**config.mk**
```make
export PLATFORM = asap7
export DESIGN_NAME = sram_access_ctrl
export DESIGN_NICKNAME = d
export VERILOG_FILES = /design/src/rtl/sram_ctrl_pkg.sv /design/src/rtl/sram_access_ctrl_rr_arbiter2.sv /design/src/rtl/sram_access_ctrl.sv
export SDC_FILE = /design/constraint.sdc
export NUM_CORES = 1
export LEC_CHECK = 0
export ABC_AREA = 1
export BUFFER_PORTS_ARGS = -buffer_cell BUFx3_ASAP7_75t_R
export CAP_MARGIN = 5
export CORE_AREA = 0.8 0.8 9.9 10.1
export CORNER = BC
export DETAILED_ROUTE_END_ITERATION = 16
export DIE_AREA = 0 0 10.7 10.9
export GPL_TIMING_DRIVEN = 0
export MAX_ROUTING_LAYER = M5
export PLACE_DENSITY = 0.82
export REMOVE_ABC_BUFFERS = 1
export SLEW_MARGIN = 20
export SYNTH_ARGS = -nofsm -noshare
export SYNTH_HDL_FRONTEND = slang
export SYNTH_HIERARCHICAL = 1
export SYNTH_MINIMUM_KEEP_SIZE = 0
export SYNTH_SLANG_ARGS = --single-unit
```
**constraint.sdc**
```tcl
# times in ps, capacitances in fF
create_clock -name clk -period 291 [get_ports clk]
set_input_delay 29.1 -clock clk [delete_from_list [all_inputs] [get_ports clk]]
set_output_delay 29.1 -clock clk [all_outputs]
set_load 2 [all_outputs]
```
**src/rtl/sram_ctrl_pkg.sv**
```systemverilog
// Shared types and constants for the SRAM access controller.
// Holds the FSM state encoding, bus widths and default strobe lengths.
package sram_ctrl_pkg;

    localparam int ADDR_W        = 12;
    localparam int DATA_W        = 8;
    localparam int CNT_W         = 4;
    localparam int RD_CYCLES_DEF = 2;
    localparam int WR_CYCLES_DEF = 2;

    typedef enum logic [3:0] {
        ST_IDLE  = 4'd0,
        ST_SETUP = 4'd1,
        ST_WRITE = 4'd2,
        ST_SENSE = 4'd3,
        ST_RESP  = 4'd4
    } state_e;

    // The counter counts down to zero, so an N-cycle strobe loads N-1.
    function automatic logic [CNT_W-1:0] strobe_load(input int unsigned cycles);
        return CNT_W'(cycles - 32'd1);
    endfunction

endpackage

```
**src/rtl/sram_access_ctrl_rr_arbiter2.sv**
```systemverilog
// Two-input round-robin arbiter; the pointer names the requester that
// wins the next tie and flips away from whoever was just granted.
module rr_arbiter2 (
    input  logic       clk,
    input  logic       resetn,
    input  logic [1:0] req,
    input  logic       advance,
    output logic [1:0] grant
);

    logic ptr_q;

    // Grant decode: single requester wins outright, a tie goes to the pointer.
    always_comb begin
        grant = 2'b00;
        case (req)
            2'b01:   grant = 2'b01;
            2'b10:   grant = 2'b10;
            2'b11:   grant = ptr_q ? 2'b10 : 2'b01;
            default: grant = 2'b00;
        endcase
    end

    // Pointer register: after a grant, favour the other requester.
    always_ff @(posedge clk or negedge resetn) begin
        if (!resetn) begin
            ptr_q <= 1'b0;
        end else if (advance) begin
            ptr_q <= grant[0];
        end
    end

endmodule

```
**src/rtl/sram_access_ctrl.sv**
```systemverilog
// Two-requester SRAM access controller: arbitrates, sequences address setup,
// write/sense strobes and a response pulse, all outputs registered.
module sram_access_ctrl
    import sram_ctrl_pkg::*;
#(
    parameter int RD_CYCLES = RD_CYCLES_DEF,
    parameter int WR_CYCLES = WR_CYCLES_DEF
) (
    input  logic              clk,
    input  logic              resetn,
    input  logic              req0_valid,
    input  logic              req0_we,
    input  logic [ADDR_W-1:0] req0_addr,
    input  logic [DATA_W-1:0] req0_wdata,
    output logic              req0_ready,
    output logic              req0_rsp,
    input  logic              req1_valid,
    input  logic              req1_we,
    input  logic [ADDR_W-1:0] req1_addr,
    input  logic [DATA_W-1:0] req1_wdata,
    output logic              req1_ready,
    output logic              req1_rsp,
    output logic [DATA_W-1:0] rdata,
    output logic              busy,
    output logic [ADDR_W-1:0] sram_addr,
    output logic [DATA_W-1:0] sram_din,
    output logic              sram_write_en,
    output logic              sram_sense_en,
    input  logic [DATA_W-1:0] sram_dout
);

    state_e             state_q, state_d;
    logic [CNT_W-1:0]   cnt_q, cnt_d;
    logic               sel_q;
    logic               we_q;
    logic [ADDR_W-1:0]  addr_q;
    logic [DATA_W-1:0]  din_q;
    logic [DATA_W-1:0]  rdata_q;
    logic               wen_q, sen_q, busy_q;
    logic               rdy0_q, rdy1_q, rsp0_q, rsp1_q;
    logic [1:0]         req_s;
    logic [1:0]         grant_s;
    logic               accept_s;

    assign req_s    = {req1_valid, req0_valid};
    assign accept_s = (state_q == ST_IDLE) && (req_s != 2'b00);

    rr_arbiter2 u_arb (
        .clk     (clk),
        .resetn  (resetn),
        .req     (req_s),
        .advance (accept_s),
        .grant   (grant_s)
    );

    // Next-state and strobe counter; the counter reloads on every strobe entry.
    always_comb begin
        state_d = state_q;
        cnt_d   = cnt_q;
        case (state_q)
            ST_IDLE: begin
                if (accept_s) begin
                    state_d = ST_SETUP;
                end else begin
                    state_d = ST_IDLE;
                end
            end
            ST_SETUP: begin
                if (we_q) begin
                    state_d = ST_WRITE;
                    cnt_d   = strobe_load(WR_CYCLES);
                end else begin
                    state_d = ST_SENSE;
                    cnt_d   = strobe_load(RD_CYCLES);
                end
            end
            ST_WRITE, ST_SENSE: begin
                if (cnt_q == 4'd0) begin
                    state_d = ST_RESP;
                end else begin
                    cnt_d = cnt_q - 4'd1;
                end
            end
            ST_RESP: state_d = ST_IDLE;
            default: state_d = ST_IDLE;
        endcase
    end

    // State and counter registers.
    always_ff @(posedge clk or negedge resetn) begin
        if (!resetn) begin
            state_q <= ST_IDLE;
            cnt_q   <= 4'd0;
        end else begin
            state_q <= state_d;
            cnt_q   <= cnt_d;
        end
    end

    // Registered outputs; strobes and busy follow the next state so they
    // line up with the state they belong to without a combinational path.
    always_ff @(posedge clk or negedge resetn) begin
        if (!resetn) begin
            sel_q   <= 1'b0;
            we_q    <= 1'b0;
            addr_q  <= '0;
            din_q   <= '0;
            rdata_q <= '0;
            wen_q   <= 1'b0;
            sen_q   <= 1'b0;
            busy_q  <= 1'b0;
            rdy0_q  <= 1'b0;
            rdy1_q  <= 1'b0;
            rsp0_q  <= 1'b0;
            rsp1_q  <= 1'b0;
        end else begin
            if (accept_s) begin
                sel_q  <= grant_s[1];
                we_q   <= grant_s[1] ? req1_we    : req0_we;
                addr_q <= grant_s[1] ? req1_addr  : req0_addr;
                din_q  <= grant_s[1] ? req1_wdata : req0_wdata;
            end
            if ((state_q == ST_SENSE) && (cnt_q == 4'd0)) begin
                rdata_q <= sram_dout;
            end
            wen_q  <= (state_d == ST_WRITE);
            sen_q  <= (state_d == ST_SENSE);
            busy_q <= (state_d != ST_IDLE);
            rdy0_q <= accept_s && grant_s[0];
            rdy1_q <= accept_s && grant_s[1];
            rsp0_q <= (state_q == ST_RESP) && !sel_q;
            rsp1_q <= (state_q == ST_RESP) &&  sel_q;
        end
    end

    assign req0_ready    = rdy0_q;
    assign req1_ready    = rdy1_q;
    assign req0_rsp      = rsp0_q;
    assign req1_rsp      = rsp1_q;
    assign rdata         = rdata_q;
    assign busy          = busy_q;
    assign sram_addr     = addr_q;
    assign sram_din      = din_q;
    assign sram_write_en = wen_q;
    assign sram_sense_en = sen_q;

endmodule

```
**asap7_excerpts/config.mk**
```make
# From asap7/config.mk (excerpt)
# A value set with ?= is a default, which the design's own settings replace.
export DONT_USE_CELLS          = *x1p*_ASAP7* *xp*_ASAP7*
export DONT_USE_CELLS          += SDF* ICG*
export MIN_ROUTING_LAYER       ?= M2
export MIN_CLK_ROUTING_LAYER   ?= M4
export MAX_ROUTING_LAYER       ?= M7
```
**asap7_excerpts/tech.lef**
```lef
# From asap7/lef/asap7_tech_1x_201209.lef (excerpt)
LAYER M2
  TYPE ROUTING ;
  DIRECTION HORIZONTAL ;
  WIDTH 0.018 ;
  PITCH 0.045 0.036 ;
END M2
LAYER M3
  TYPE ROUTING ;
  DIRECTION VERTICAL ;
  PITCH 0.036 ;
  WIDTH 0.018 ;
END M3
LAYER M4
  TYPE ROUTING ;
  DIRECTION HORIZONTAL ;
  PITCH 0.048 ;
  WIDTH 0.024 ;
END M4
LAYER M5
  TYPE ROUTING ;
  DIRECTION VERTICAL ;
  PITCH 0.048 ;
  WIDTH 0.024 ;
END M5
LAYER M6
  TYPE ROUTING ;
  DIRECTION HORIZONTAL ;
  PITCH 0.064 ;
  WIDTH 0.032 ;
END M6
LAYER M7
  TYPE ROUTING ;
  DIRECTION VERTICAL ;
  PITCH 0.064 ;
  WIDTH 0.032 ;
  TYPE ROUTING ;
  DIRECTION VERTICAL ;
END M7
# From asap7/lef/asap7sc7p5t_28_R_1x_220121a.lef (excerpt)
SITE asap7sc7p5t
  CLASS CORE ;
  SIZE 0.054 BY 0.270 ;
END asap7sc7p5t
```
**asap7_excerpts/setRC.tcl**
```tcl
# From asap7/setRC.tcl (excerpt)
# Resistance in kohm and capacitance in fF, per um of wire. Final timing uses extracted values instead.
set_layer_rc -layer M2 -resistance 4.62311E-02 -capacitance 1.84542E-01
set_layer_rc -layer M3 -resistance 3.63251E-02 -capacitance 1.53955E-01
set_layer_rc -layer M4 -resistance 2.03083E-02 -capacitance 1.89434E-01
set_layer_rc -layer M5 -resistance 1.93005E-02 -capacitance 1.71593E-01
set_layer_rc -layer M6 -resistance 1.18619E-02 -capacitance 1.76146E-01
set_layer_rc -layer M7 -resistance 1.25311E-02 -capacitance 1.47030E-01
set_wire_rc -signal -resistance 3.23151E-02 -capacitance 1.73323E-01
set_wire_rc -clock -resistance 5.13971E-02 -capacitance 1.44549E-01
```
**asap7_excerpts/cells.lib**
```liberty
/* Parts of the Liberty data used for synthesis and timing (excerpt, values as in the source). It
   holds, for a selection of cell families, the type with the most instances after synthesis. Some
   cells of the worst setup path after layout are included. Some of that path's arcs have their
   delay table, with only the index points near the path's slews and loads. Further tables are
   examples, with their first few index points only. All files have the units and conditions of the
   first. Everything else is left out. */
/* asap7/lib/NLDM/asap7sc7p5t_AO_RVT_FF_nldm_211120.lib.gz */
library (asap7sc7p5t_AO_RVT_FF_nldm_211120) {
  delay_model : table_lookup;
  capacitive_load_unit (1,ff);
  leakage_power_unit : "1pW";
  time_unit : "1ps";
  voltage_unit : "1V";
  input_threshold_pct_fall : 50;
  input_threshold_pct_rise : 50;
  nom_temperature : 0;
  nom_voltage : 0.77;
  output_threshold_pct_fall : 50;
  output_threshold_pct_rise : 50;
  slew_lower_threshold_pct_fall : 10;
  slew_lower_threshold_pct_rise : 10;
  slew_upper_threshold_pct_fall : 90;
  slew_upper_threshold_pct_rise : 90;
  operating_conditions (PVT_0P77V_0C) {
    process : 1;
    temperature : 0;
    voltage : 0.77;
  }
  lu_table_template (delay_template_7x7_x1) {
    variable_1 : input_net_transition;
    variable_2 : total_output_net_capacitance;
  }
  power_lut_template (power_template_7x7_x1) {
    variable_1 : input_transition_time;
    variable_2 : total_output_net_capacitance;
  }
  cell (AO21x1_ASAP7_75t_R) {
    area : 0.08748;
    leakage_power () {
      value : 82.0151;
    }
    pin (Y) {
      direction : output;
      function : "(A1 * A2) + (B)";
      timing () {
        related_pin : "A1";
        timing_sense : positive_unate;
        timing_type : combinational;
        cell_fall (delay_template_7x7_x1) {
          index_1 ("80, 160, 320");
          index_2 ("0.72, 1.44");
          values ( \
            "28.8652, 31.261", \
            "37.7409, 40.306", \
            "51.3679, 54.197" \
          );
        }
      }
      timing () {
        related_pin : "A2";
        timing_sense : positive_unate;
        timing_type : combinational;
        cell_fall (delay_template_7x7_x1) {
          index_1 ("5, 10, 20");
          index_2 ("0.72, 1.44");
          values ( \
            "13.5205, 15.6911", \
            "14.8948, 17.0571", \
            "17.4909, 19.6835" \
          );
        }
      }
      internal_power () {
        related_pin : "B";
        when : "(!A1 * !A2)";
        rise_power (power_template_7x7_x1) {
          index_1 ("5, 10");
          index_2 ("0.72, 1.44");
          values ( \
            "0.124563, 0.130423", \
            "0.118582, 0.123404" \
          );
        }
      }
    }
    pin (A1) {
      direction : input;
      capacitance : 0.620008;
      rise_capacitance : 0.620008;
      fall_capacitance : 0.611597;
    }
    pin (A2) {
      direction : input;
      capacitance : 0.634173;
      rise_capacitance : 0.634173;
      fall_capacitance : 0.634001;
    }
    pin (B) {
      direction : input;
      capacitance : 0.634463;
      rise_capacitance : 0.626818;
      fall_capacitance : 0.634463;
    }
  }
  cell (AOI21x1_ASAP7_75t_R) {
    area : 0.11664;
    pin (Y) {
      direction : output;
      function : "(!A1 * !B) + (!A2 * !B)";
      timing () {
        related_pin : "A1";
        timing_sense : negative_unate;
        timing_type : combinational;
        cell_rise (delay_template_7x7_x1) {
          index_1 ("20, 40");
          index_2 ("11.52, 23.04");
          values ( \
            "38.3999, 67.5834", \
            "42.9824, 72.2318" \
          );
        }
      }
    }
    pin (A1) {
      direction : input;
      capacitance : 1.23979;
      rise_capacitance : 1.22328;
      fall_capacitance : 1.23979;
    }
    pin (A2) {
      direction : input;
      capacitance : 1.08977;
      rise_capacitance : 1.08884;
      fall_capacitance : 1.08977;
    }
    pin (B) {
      direction : input;
      capacitance : 1.24162;
      rise_capacitance : 1.24162;
      fall_capacitance : 1.23913;
    }
  }
}
/* asap7/lib/NLDM/asap7sc7p5t_INVBUF_RVT_FF_nldm_220122.lib.gz */
library (asap7sc7p5t_INVBUF_RVT_FF_nldm_211120) {
  lu_table_template (delay_template_7x7_x1) {
    variable_1 : input_net_transition;
    variable_2 : total_output_net_capacitance;
  }
  cell (INVx1_ASAP7_75t_R) {
    area : 0.04374;
    leakage_power () {
      value : 32.6162;
    }
    pin (Y) {
      direction : output;
      function : "!A";
      timing () {
        related_pin : "A";
        timing_sense : negative_unate;
        timing_type : combinational;
        cell_fall (delay_template_7x7_x1) {
          index_1 ("40, 80, 160");
          index_2 ("5.76, 11.52, 23.04");
          values ( \
            "27.2499, 40.9069, 67.4718", \
            "35.6269, 53.035, 80.1167", \
            "45.8437, 69.4384, 104.651" \
          );
        }
      }
    }
    pin (A) {
      direction : input;
      capacitance : 0.683716;
      rise_capacitance : 0.683678;
      fall_capacitance : 0.683716;
    }
  }
}
/* asap7/lib/NLDM/asap7sc7p5t_SIMPLE_RVT_FF_nldm_211120.lib.gz */
library (asap7sc7p5t_SIMPLE_RVT_FF_nldm_250407) {
  cell (AND2x2_ASAP7_75t_R) {
    area : 0.08748;
    cell_leakage_power : 91.3895;
    leakage_power () {
      value : 91.3895;
    }
    pin (Y) {
      direction : output;
      function : "(A * B)";
    }
    pin (A) {
      direction : input;
      capacitance : 0.565527;
      rise_capacitance : 0.565527;
      fall_capacitance : 0.554236;
    }
    pin (B) {
      direction : input;
      capacitance : 0.577011;
      rise_capacitance : 0.576139;
      fall_capacitance : 0.577011;
    }
  }
  cell (NOR2x1_ASAP7_75t_R) {
    area : 0.08748;
    cell_leakage_power : 45.8729;
    leakage_power () {
      value : 45.8729;
    }
    pin (Y) {
      direction : output;
      function : "(!A * !B)";
    }
    pin (A) {
      direction : input;
      capacitance : 1.08944;
      rise_capacitance : 1.05275;
      fall_capacitance : 1.08944;
    }
    pin (B) {
      direction : input;
      capacitance : 1.10419;
      rise_capacitance : 1.10419;
      fall_capacitance : 1.10223;
    }
  }
}
/* asap7/lib/NLDM/asap7sc7p5t_SEQ_RVT_FF_nldm_220123.lib */
library (asap7sc7p5t_SEQ_RVT_FF_nldm_220123) {
  lu_table_template (delay_template_7x7) {
    variable_1 : input_net_transition;
    variable_2 : total_output_net_capacitance;
  }
  power_lut_template (passive_power_template_7x1) {
    variable_1 : input_transition_time;
  }
  cell (DFFASRHQNx1_ASAP7_75t_R) {
    area : 0.37908;
    leakage_power () {
      value : 190.671;
    }
    pin (QN) {
      direction : output;
      function : "IQN";
      timing () {
        related_pin : "CLK";
        timing_sense : non_unate;
        timing_type : rising_edge;
        cell_fall (delay_template_7x7) {
          index_1 ("20, 40");
          index_2 ("2.88, 5.76, 11.52");
          values ( \
            "51.0991, 60.73, 76.2625", \
            "55.2367, 64.8754, 80.4174" \
          );
        }
      }
    }
    pin (CLK) {
      direction : input;
      capacitance : 0.503152;
      rise_capacitance : 0.503152;
      fall_capacitance : 0.502958;
      internal_power () {
        when : "(!D * !RESETN * !SETN * !QN)";
        rise_power (passive_power_template_7x1) {
          index_1 ("5, 10");
          values ( \
            "0.3345, 0.32966" \
          );
        }
      }
    }
    pin (D) {
      direction : input;
      capacitance : 0.623429;
      rise_capacitance : 0.623429;
      fall_capacitance : 0.620511;
    }
    pin (RESETN) {
      direction : input;
      capacitance : 0.802909;
      rise_capacitance : 0.802909;
      fall_capacitance : 0.800303;
    }
    pin (SETN) {
      direction : input;
      capacitance : 1.16446;
      rise_capacitance : 1.16211;
      fall_capacitance : 1.16446;
    }
    ff (IQN,IQNN) {
      clear : "!SETN";
      clocked_on : "CLK";
      next_state : "!D";
      preset : "!RESETN";
    }
  }
}
```
Yosys cells after proc, flatten, opt, wreduce, memory -nomap -nowiden. Index checks and enable logic that the tools add are counted. Widths: inputs -> output; s select.

Equal/unequal tests: 10. Add/subtract/negate cells: 1. Reductions and logical operators: 14. Mux-type cells: 11.

Operator list (number): $eq 4x2->1 const B (4); $mux 12 (1); $pmux 4 s3 (1); $logic_not 4->1 (2); $mux 4 (2); $mux 8 (1); $pmux 4 s2 (1); $logic_and 1x1->1 (6); $pmux 2 s3 (1); $eq 2x2->1 const B (2); $eq 4x1->1 const B (1); $eq 4x3->1 const B (1); $reduce_bool 2->1 (2); $reduce_bool 4->1 (1); $sub 4x1->4 const B (1); $mux 1 (3); $eq 2x1->1 const B (1); $mux 2 (1); $ne 2x2->1 const B (1); $reduce_and 2->1 (1); $reduce_or 2->1 (1); $logic_not 1->1 (1).

Output and inout bits: 35. Register bits after elaboration: 46.

Depth between registers and ports, before layout.
Depth in word-level cells: 5. Gate-level depth with buffers: 7. Mapped depth without buffers: 6.

By module. Netlist, hierarchy kept.

Modules (own cells, without submodules): sram_access_ctrl (area an instance 35.342 um2, cells an instance 265, instances 1); rr_arbiter2 (area an instance 1.021 um2, cells an instance 9, instances 1).

Worst setup path before layout. OpenSTA, ideal clock, no wires.

Path kind: flip-flop to flip-flop. Start: register state_q[1]. End: register rdata_q[6], in the netlist rdata[6]. Data required time: 276.0 ps. Library setup time: 15.0 ps. Arrival time: 157.5 ps. Period minus slack after synthesis: 172.4 ps. Cell stages (with the launch flop): 8. Slack: 118.6 ps. Buffers on the path: 1. Path through: DFFASRHQNx1 > INVx4 > NAND2x2 > NOR2x2 > NAND2x2 > BUFx12f > NAND2x2 > OAI21x1.

Cells in the longest elaborated chain, start to end: 2.

RTL lines: start: declaration (line sram_access_ctrl.sv:32) `state_e state_q, state_d;`; start signal: assignment (line sram_access_ctrl.sv:95) `state_q <= state_d;`; $eq 4x2->1 (line sram_access_ctrl.sv:123) `if ((state_q == ST_SENSE) && (cnt_q == 4'd0)) begin`; $logic_and 1x1->1 (line sram_access_ctrl.sv:123); end signal: assignment (line sram_access_ctrl.sv:124) `rdata_q <= sram_dout;`; end: declaration (line sram_access_ctrl.sv:38) `logic [DATA_W-1:0] rdata_q;`.

Every way passes these cells. A chain may end at the register's enable or synchronous reset.

Final worst setup path.
Start: register u_arb.ptr_q. End: register din_q[7], in the netlist sram_din[7].

Cells in the longest elaborated chain, start to end: 3.

RTL lines: start: declaration (line sram_access_ctrl_rr_arbiter2.sv:11) `logic ptr_q;`; start signal: assignment (line sram_access_ctrl_rr_arbiter2.sv:29) `ptr_q <= grant[0];`; $mux 2 (line sram_access_ctrl_rr_arbiter2.sv:19) `2'b11: grant = ptr_q ? 2'b10 : 2'b01;`; $pmux 2 s3 (line sram_access_ctrl_rr_arbiter2.sv:16) `case (req)`; via grant_s[1] (line sram_access_ctrl.sv:42) `logic [1:0] grant_s;`; $mux 8 (line sram_access_ctrl.sv:121) `din_q <= grant_s[1] ? req1_wdata : req0_wdata;`; end signal: assignment (line sram_access_ctrl.sv:121); end: declaration (line sram_access_ctrl.sv:37) `logic [DATA_W-1:0] din_q;`.

The timed path passes the listed nets, and every way through them passes these cells.

Cells and area after synthesis, for the excerpt's cell types.
Instances and area: INVx1 (number 56, area of all instances 2.449 um2); DFFASRHQNx1 (number 45, area of all instances 17.059 um2); AO21x1 (number 43, area of all instances 3.762 um2); NOR2x1 (number 30, area of all instances 2.624 um2); AND2x2 (number 24, area of all instances 2.100 um2); AOI21x1 (number 7, area of all instances 0.816 um2); other types (17) (number 69, area of all instances 7.552 um2); all cells (number 274, area of all instances 36.363 um2).

Cell delays on the worst setup path of the routed design. With extracted wires. A load is pins plus wire; the timer also models wire resistance, so a delay can differ from the table's value at that load.

Path kind: flip-flop to flip-flop. Clock arrival at the launching flip-flop: 39.5 ps.

Arc by arc: DFFASRHQNx1 (timing arc CLK to QN, edges rise to fall, wire delay to the input 0.0 ps, input slew 28.8 ps, fanout 3, load 3.91 fF, cell delay 56.2 ps, output arrival 95.7 ps); AOI21x1 (timing arc A1 to Y, edges fall to rise, wire delay to the input 0.2 ps, input slew 33.0 ps, fanout 24, load 17.31 fF, cell delay 53.6 ps, output arrival 149.6 ps); INVx1 (timing arc A to Y, edges rise to fall, wire delay to the input 1.3 ps, input slew 110.4 ps, fanout 21, load 15.86 fF, cell delay 67.3 ps, output arrival 218.2 ps); AO21x1 (timing arc A1 to Y, edges fall to fall, wire delay to the input 7.5 ps, input slew 107.5 ps, fanout 1, load 0.70 fF, cell delay 31.8 ps, output arrival 257.6 ps); AO21x1 (timing arc A2 to Y, edges fall to fall, wire delay to the input 0.0 ps, input slew 9.2 ps, fanout 1, load 0.79 fF, cell delay 14.9 ps, output arrival 272.5 ps).

Arrival time: 272.5 ps. Data required time: 328.6 ps. Slack: 56.0 ps.

==> reports/qor.txt <==
# port buffers = 88
Worst Path Arrival = 273 ps
Outcome = finished clean
Maximum clock rate = 4260 MHz
Final Wtd Congestion = 0.573
Die area = 117 sq um
Clk pwr share = 0.106
P&R area growth vs syn = 32.1%
Hold depth = 4
XOR/XNOR share of the synthesized area = 0
Sum Neg Setup Slack = 0 ps
Max-Cap Viols = 0
Top cells by count, synth = INVx1 (56), DFFASRHQNx1 (45), AO21x1 (43), NOR2x1 (30), AND2x2 (24)
CTS max path bufs = 2
DR iter-0 viols = 37
Sequential share of the synthesized area = 0.469
Final Hold Fails = 0
P_leak = 23.0 nW
Initial Util = 0.437
Skew-Pair Late Insertion Delay = 40 ps
Comb pwr share = 0.543
Die Y = 10.9 um
IO Pins = 89
WS Path Type = flop to flop
Gr ovfl total = 0
Largest family of logic cells by synthesized area = simple AND/OR/NAND/NOR gates
Mean number of vias per cell = 5.27
H-tree depth = 2
Post-DR wirelength/cell = 1.25 um
Async SR Flop Fraction = 1.00
Num CTS Buffers = 5
Worst Setup End Kind = flop
Multi-input logic area = 15.0 sq um
Psw = 554 uW
Post_cts resized = 0
Worst slew margin = 0.477
DR vias = 2518
Reg area = 17.1 sq um
First drt pass iteration count = 2
Slew @ Worst Pin = 167 ps
Final core utilization = 0.577
Main area contributors after synthesis = DFFASRHQNx1 (47%), AO21x1 (10%), NOR2x1 (7.2%), INVx1 (6.7%), AND2x2 (5.8%)
Sw frac = 0.419
Core Rows = 34
Die X = 10.7 um
Critical path peak fanout = 24
Power Density = 27500 nW/um^2
Nets = 463
CORE AREA = 83.3 sq um
Share of cells above drive strength 1 = 0.356
Final setup viols = 0
Root buffer cell = BUFx2
Clock Sinks = 45
HP Class = primary input to flop
Internal = 767 uW
Overall power = 1.32 mW
Top_reg_cell synth = DFFASRHQNx1
Hold_sp = sram_dout[2]
R2R Setup Slk = 56 ps
Peak supply drop = 6150 uV
Count of cell types in the netlist = 23
# DRC = 0
Reg2Reg Depth = 4
Final Max Slew Viols = 0
Mapped Cells = 274
Top-area cell type share of the netlist area = 0.469
Syn_area_per_cell = 0.133 sq um
Fin crit period = 235 ps
Seq cells post-synth = 45
FF-to-FF Start = u_arb/ptr_q
First-pass GRT wire length = 1.05 mm
Post-synthesis simple-gate area fraction = 0.238
Final cycle utilization of the critical path = 0.807
Count leader, synth = INVx1
Synth Cell Area = 36.4 sq um
Reg2Reg Capture Point = sram_din[7]
RSZ-0062 raised after global routing = false
Adder-Cell Fraction of Synth Area = 0
Post-DP HPWL = 477 um
Clock transition at path regs = 30 ps
CP Launch Type = flop
Post-DRT Antenna Nets = 0
Filler cells = 444
Antenna Cells = 0
GRT Resource Usage Total = 0.0868
Clk_skew = 3.79 ps
Flop pwr share = 0.351
Complex-gate fraction of the synthesized area = 0.174
Post-CTS setup buffers = 0
Ys Warns = 33
Drt total wl = 599 um
Yosys top cell by area = DFFASRHQNx1
Worst Path Required = 329 ps
Pin count of the biggest net entering global routing = 51
Vias in the first global route = 2586
CTS tree = built
Hold endpoint = rdata[2]
==> kinds of logic (layout without fill, tap and decap cells) <==
family	Yosys count	after routing
flip-flops	45	45
AND/OR/NAND/NOR	88	88
other	2	45
buffers and inverters	74	167
AO/OA/AOI/OAI	65	65
==> state kept, by name, indices dropped and copies added, names as in the netlist, 3 cells and up <==
name       cells
cnt_q          4
sram_din       8
state_q        3
rdata          8
sram_addr     12
==> metal layers <==
layer	routed length [um]	GRT usage	share of wire
M4	56	0.0301	0.093
M3	288	0.138	0.48
M7	0	-	0
M2	233	0.142	0.39
M5	20	0.0155	0.033
M6	0	-	0
==> stage by stage <==
step	instance area (sq um)	hold slack [ps]	instances	setup WS [ps]
detailed placement	46.4	37.8	460	57.3
global placement	46.4	37.7	460	60.1
finish	48.0	7.03	478	56.0
global route	48.0	3.30	478	43.0
floorplan	36.8	12.2	304	80.0
CTS	48.0	6.05	478	54.4
==> how the worst max path moves through the flow <==
stage / cells after the start / start / slack (ps) / end
2_1_floorplan: 4 / state_q[2] / 80 / busy
3_3_place_gp: 4 / u_arb/ptr_q / 60 / sram_din[0]
3_5_place_dp: 4 / u_arb/ptr_q / 57 / sram_din[3]
4_1_cts: 4 / u_arb/ptr_q / 54 / sram_din[7]
5_1_grt: 4 / u_arb/ptr_q / 43 / sram_din[4]
6_report: 4 / u_arb/ptr_q / 56 / sram_din[7]
==> cells in the final DEF (no fill, tap or decap), types with 2 or more instances in the layout <==
master,n
NAND2x1,17
AO21x1,43
NAND3x1,3
INVx1,56
TIEHIx1,45
NAND2x2,7
BUFx3,88
INVx2,4
OAI21x1,14
BUFx2,15
AOI21x1,7
NOR3x1,2
NOR2x1,30
AND2x2,24
NOR2x2,3
AND3x1,2
DFFASRHQNx1,45
==> what timing repair did <==
action	in CTS	in global routing
hold endpoints to repair	10	0
hold buffers	10	0
setup endpoints to repair	0	0
==> cell type report <==
cell class | count | area share
inverter | 61 | 0.0577
clock buffer | 7 | 0.0161
multi-input combinational | 153 | 0.311
timing repair buffer | 98 | 0.175
clock inverter | 1 | 0.00212
tap | 68 | 0.0413
tie | 45 | 0.0410
sequential | 45 | 0.355
==> worst max-delay path, cell delays in order, from the launching register on <==
cell         delay (ps)
DFFASRHQNx1          56
AOI21x1              54
INVx1                67
AO21x1               32
AO21x1               15
==> power by group through the flow <==
| stage | Clock (mW) | Combinational, mW | Sequential [mW] |
|---|---|---|---|
| 2_1_floorplan | 0 | 0.528 | 0.463 |
| 3_3_place_gp | 0 | 0.710 | 0.469 |
| 3_5_place_dp | 0 | 0.721 | 0.471 |
| 4_1_cts | 0.144 | 0.725 | 0.465 |
| 5_1_grt | 0.151 | 0.758 | 0.472 |
| 6_report | 0.140 | 0.717 | 0.463 |
Power figures use the tool's default switching activity.
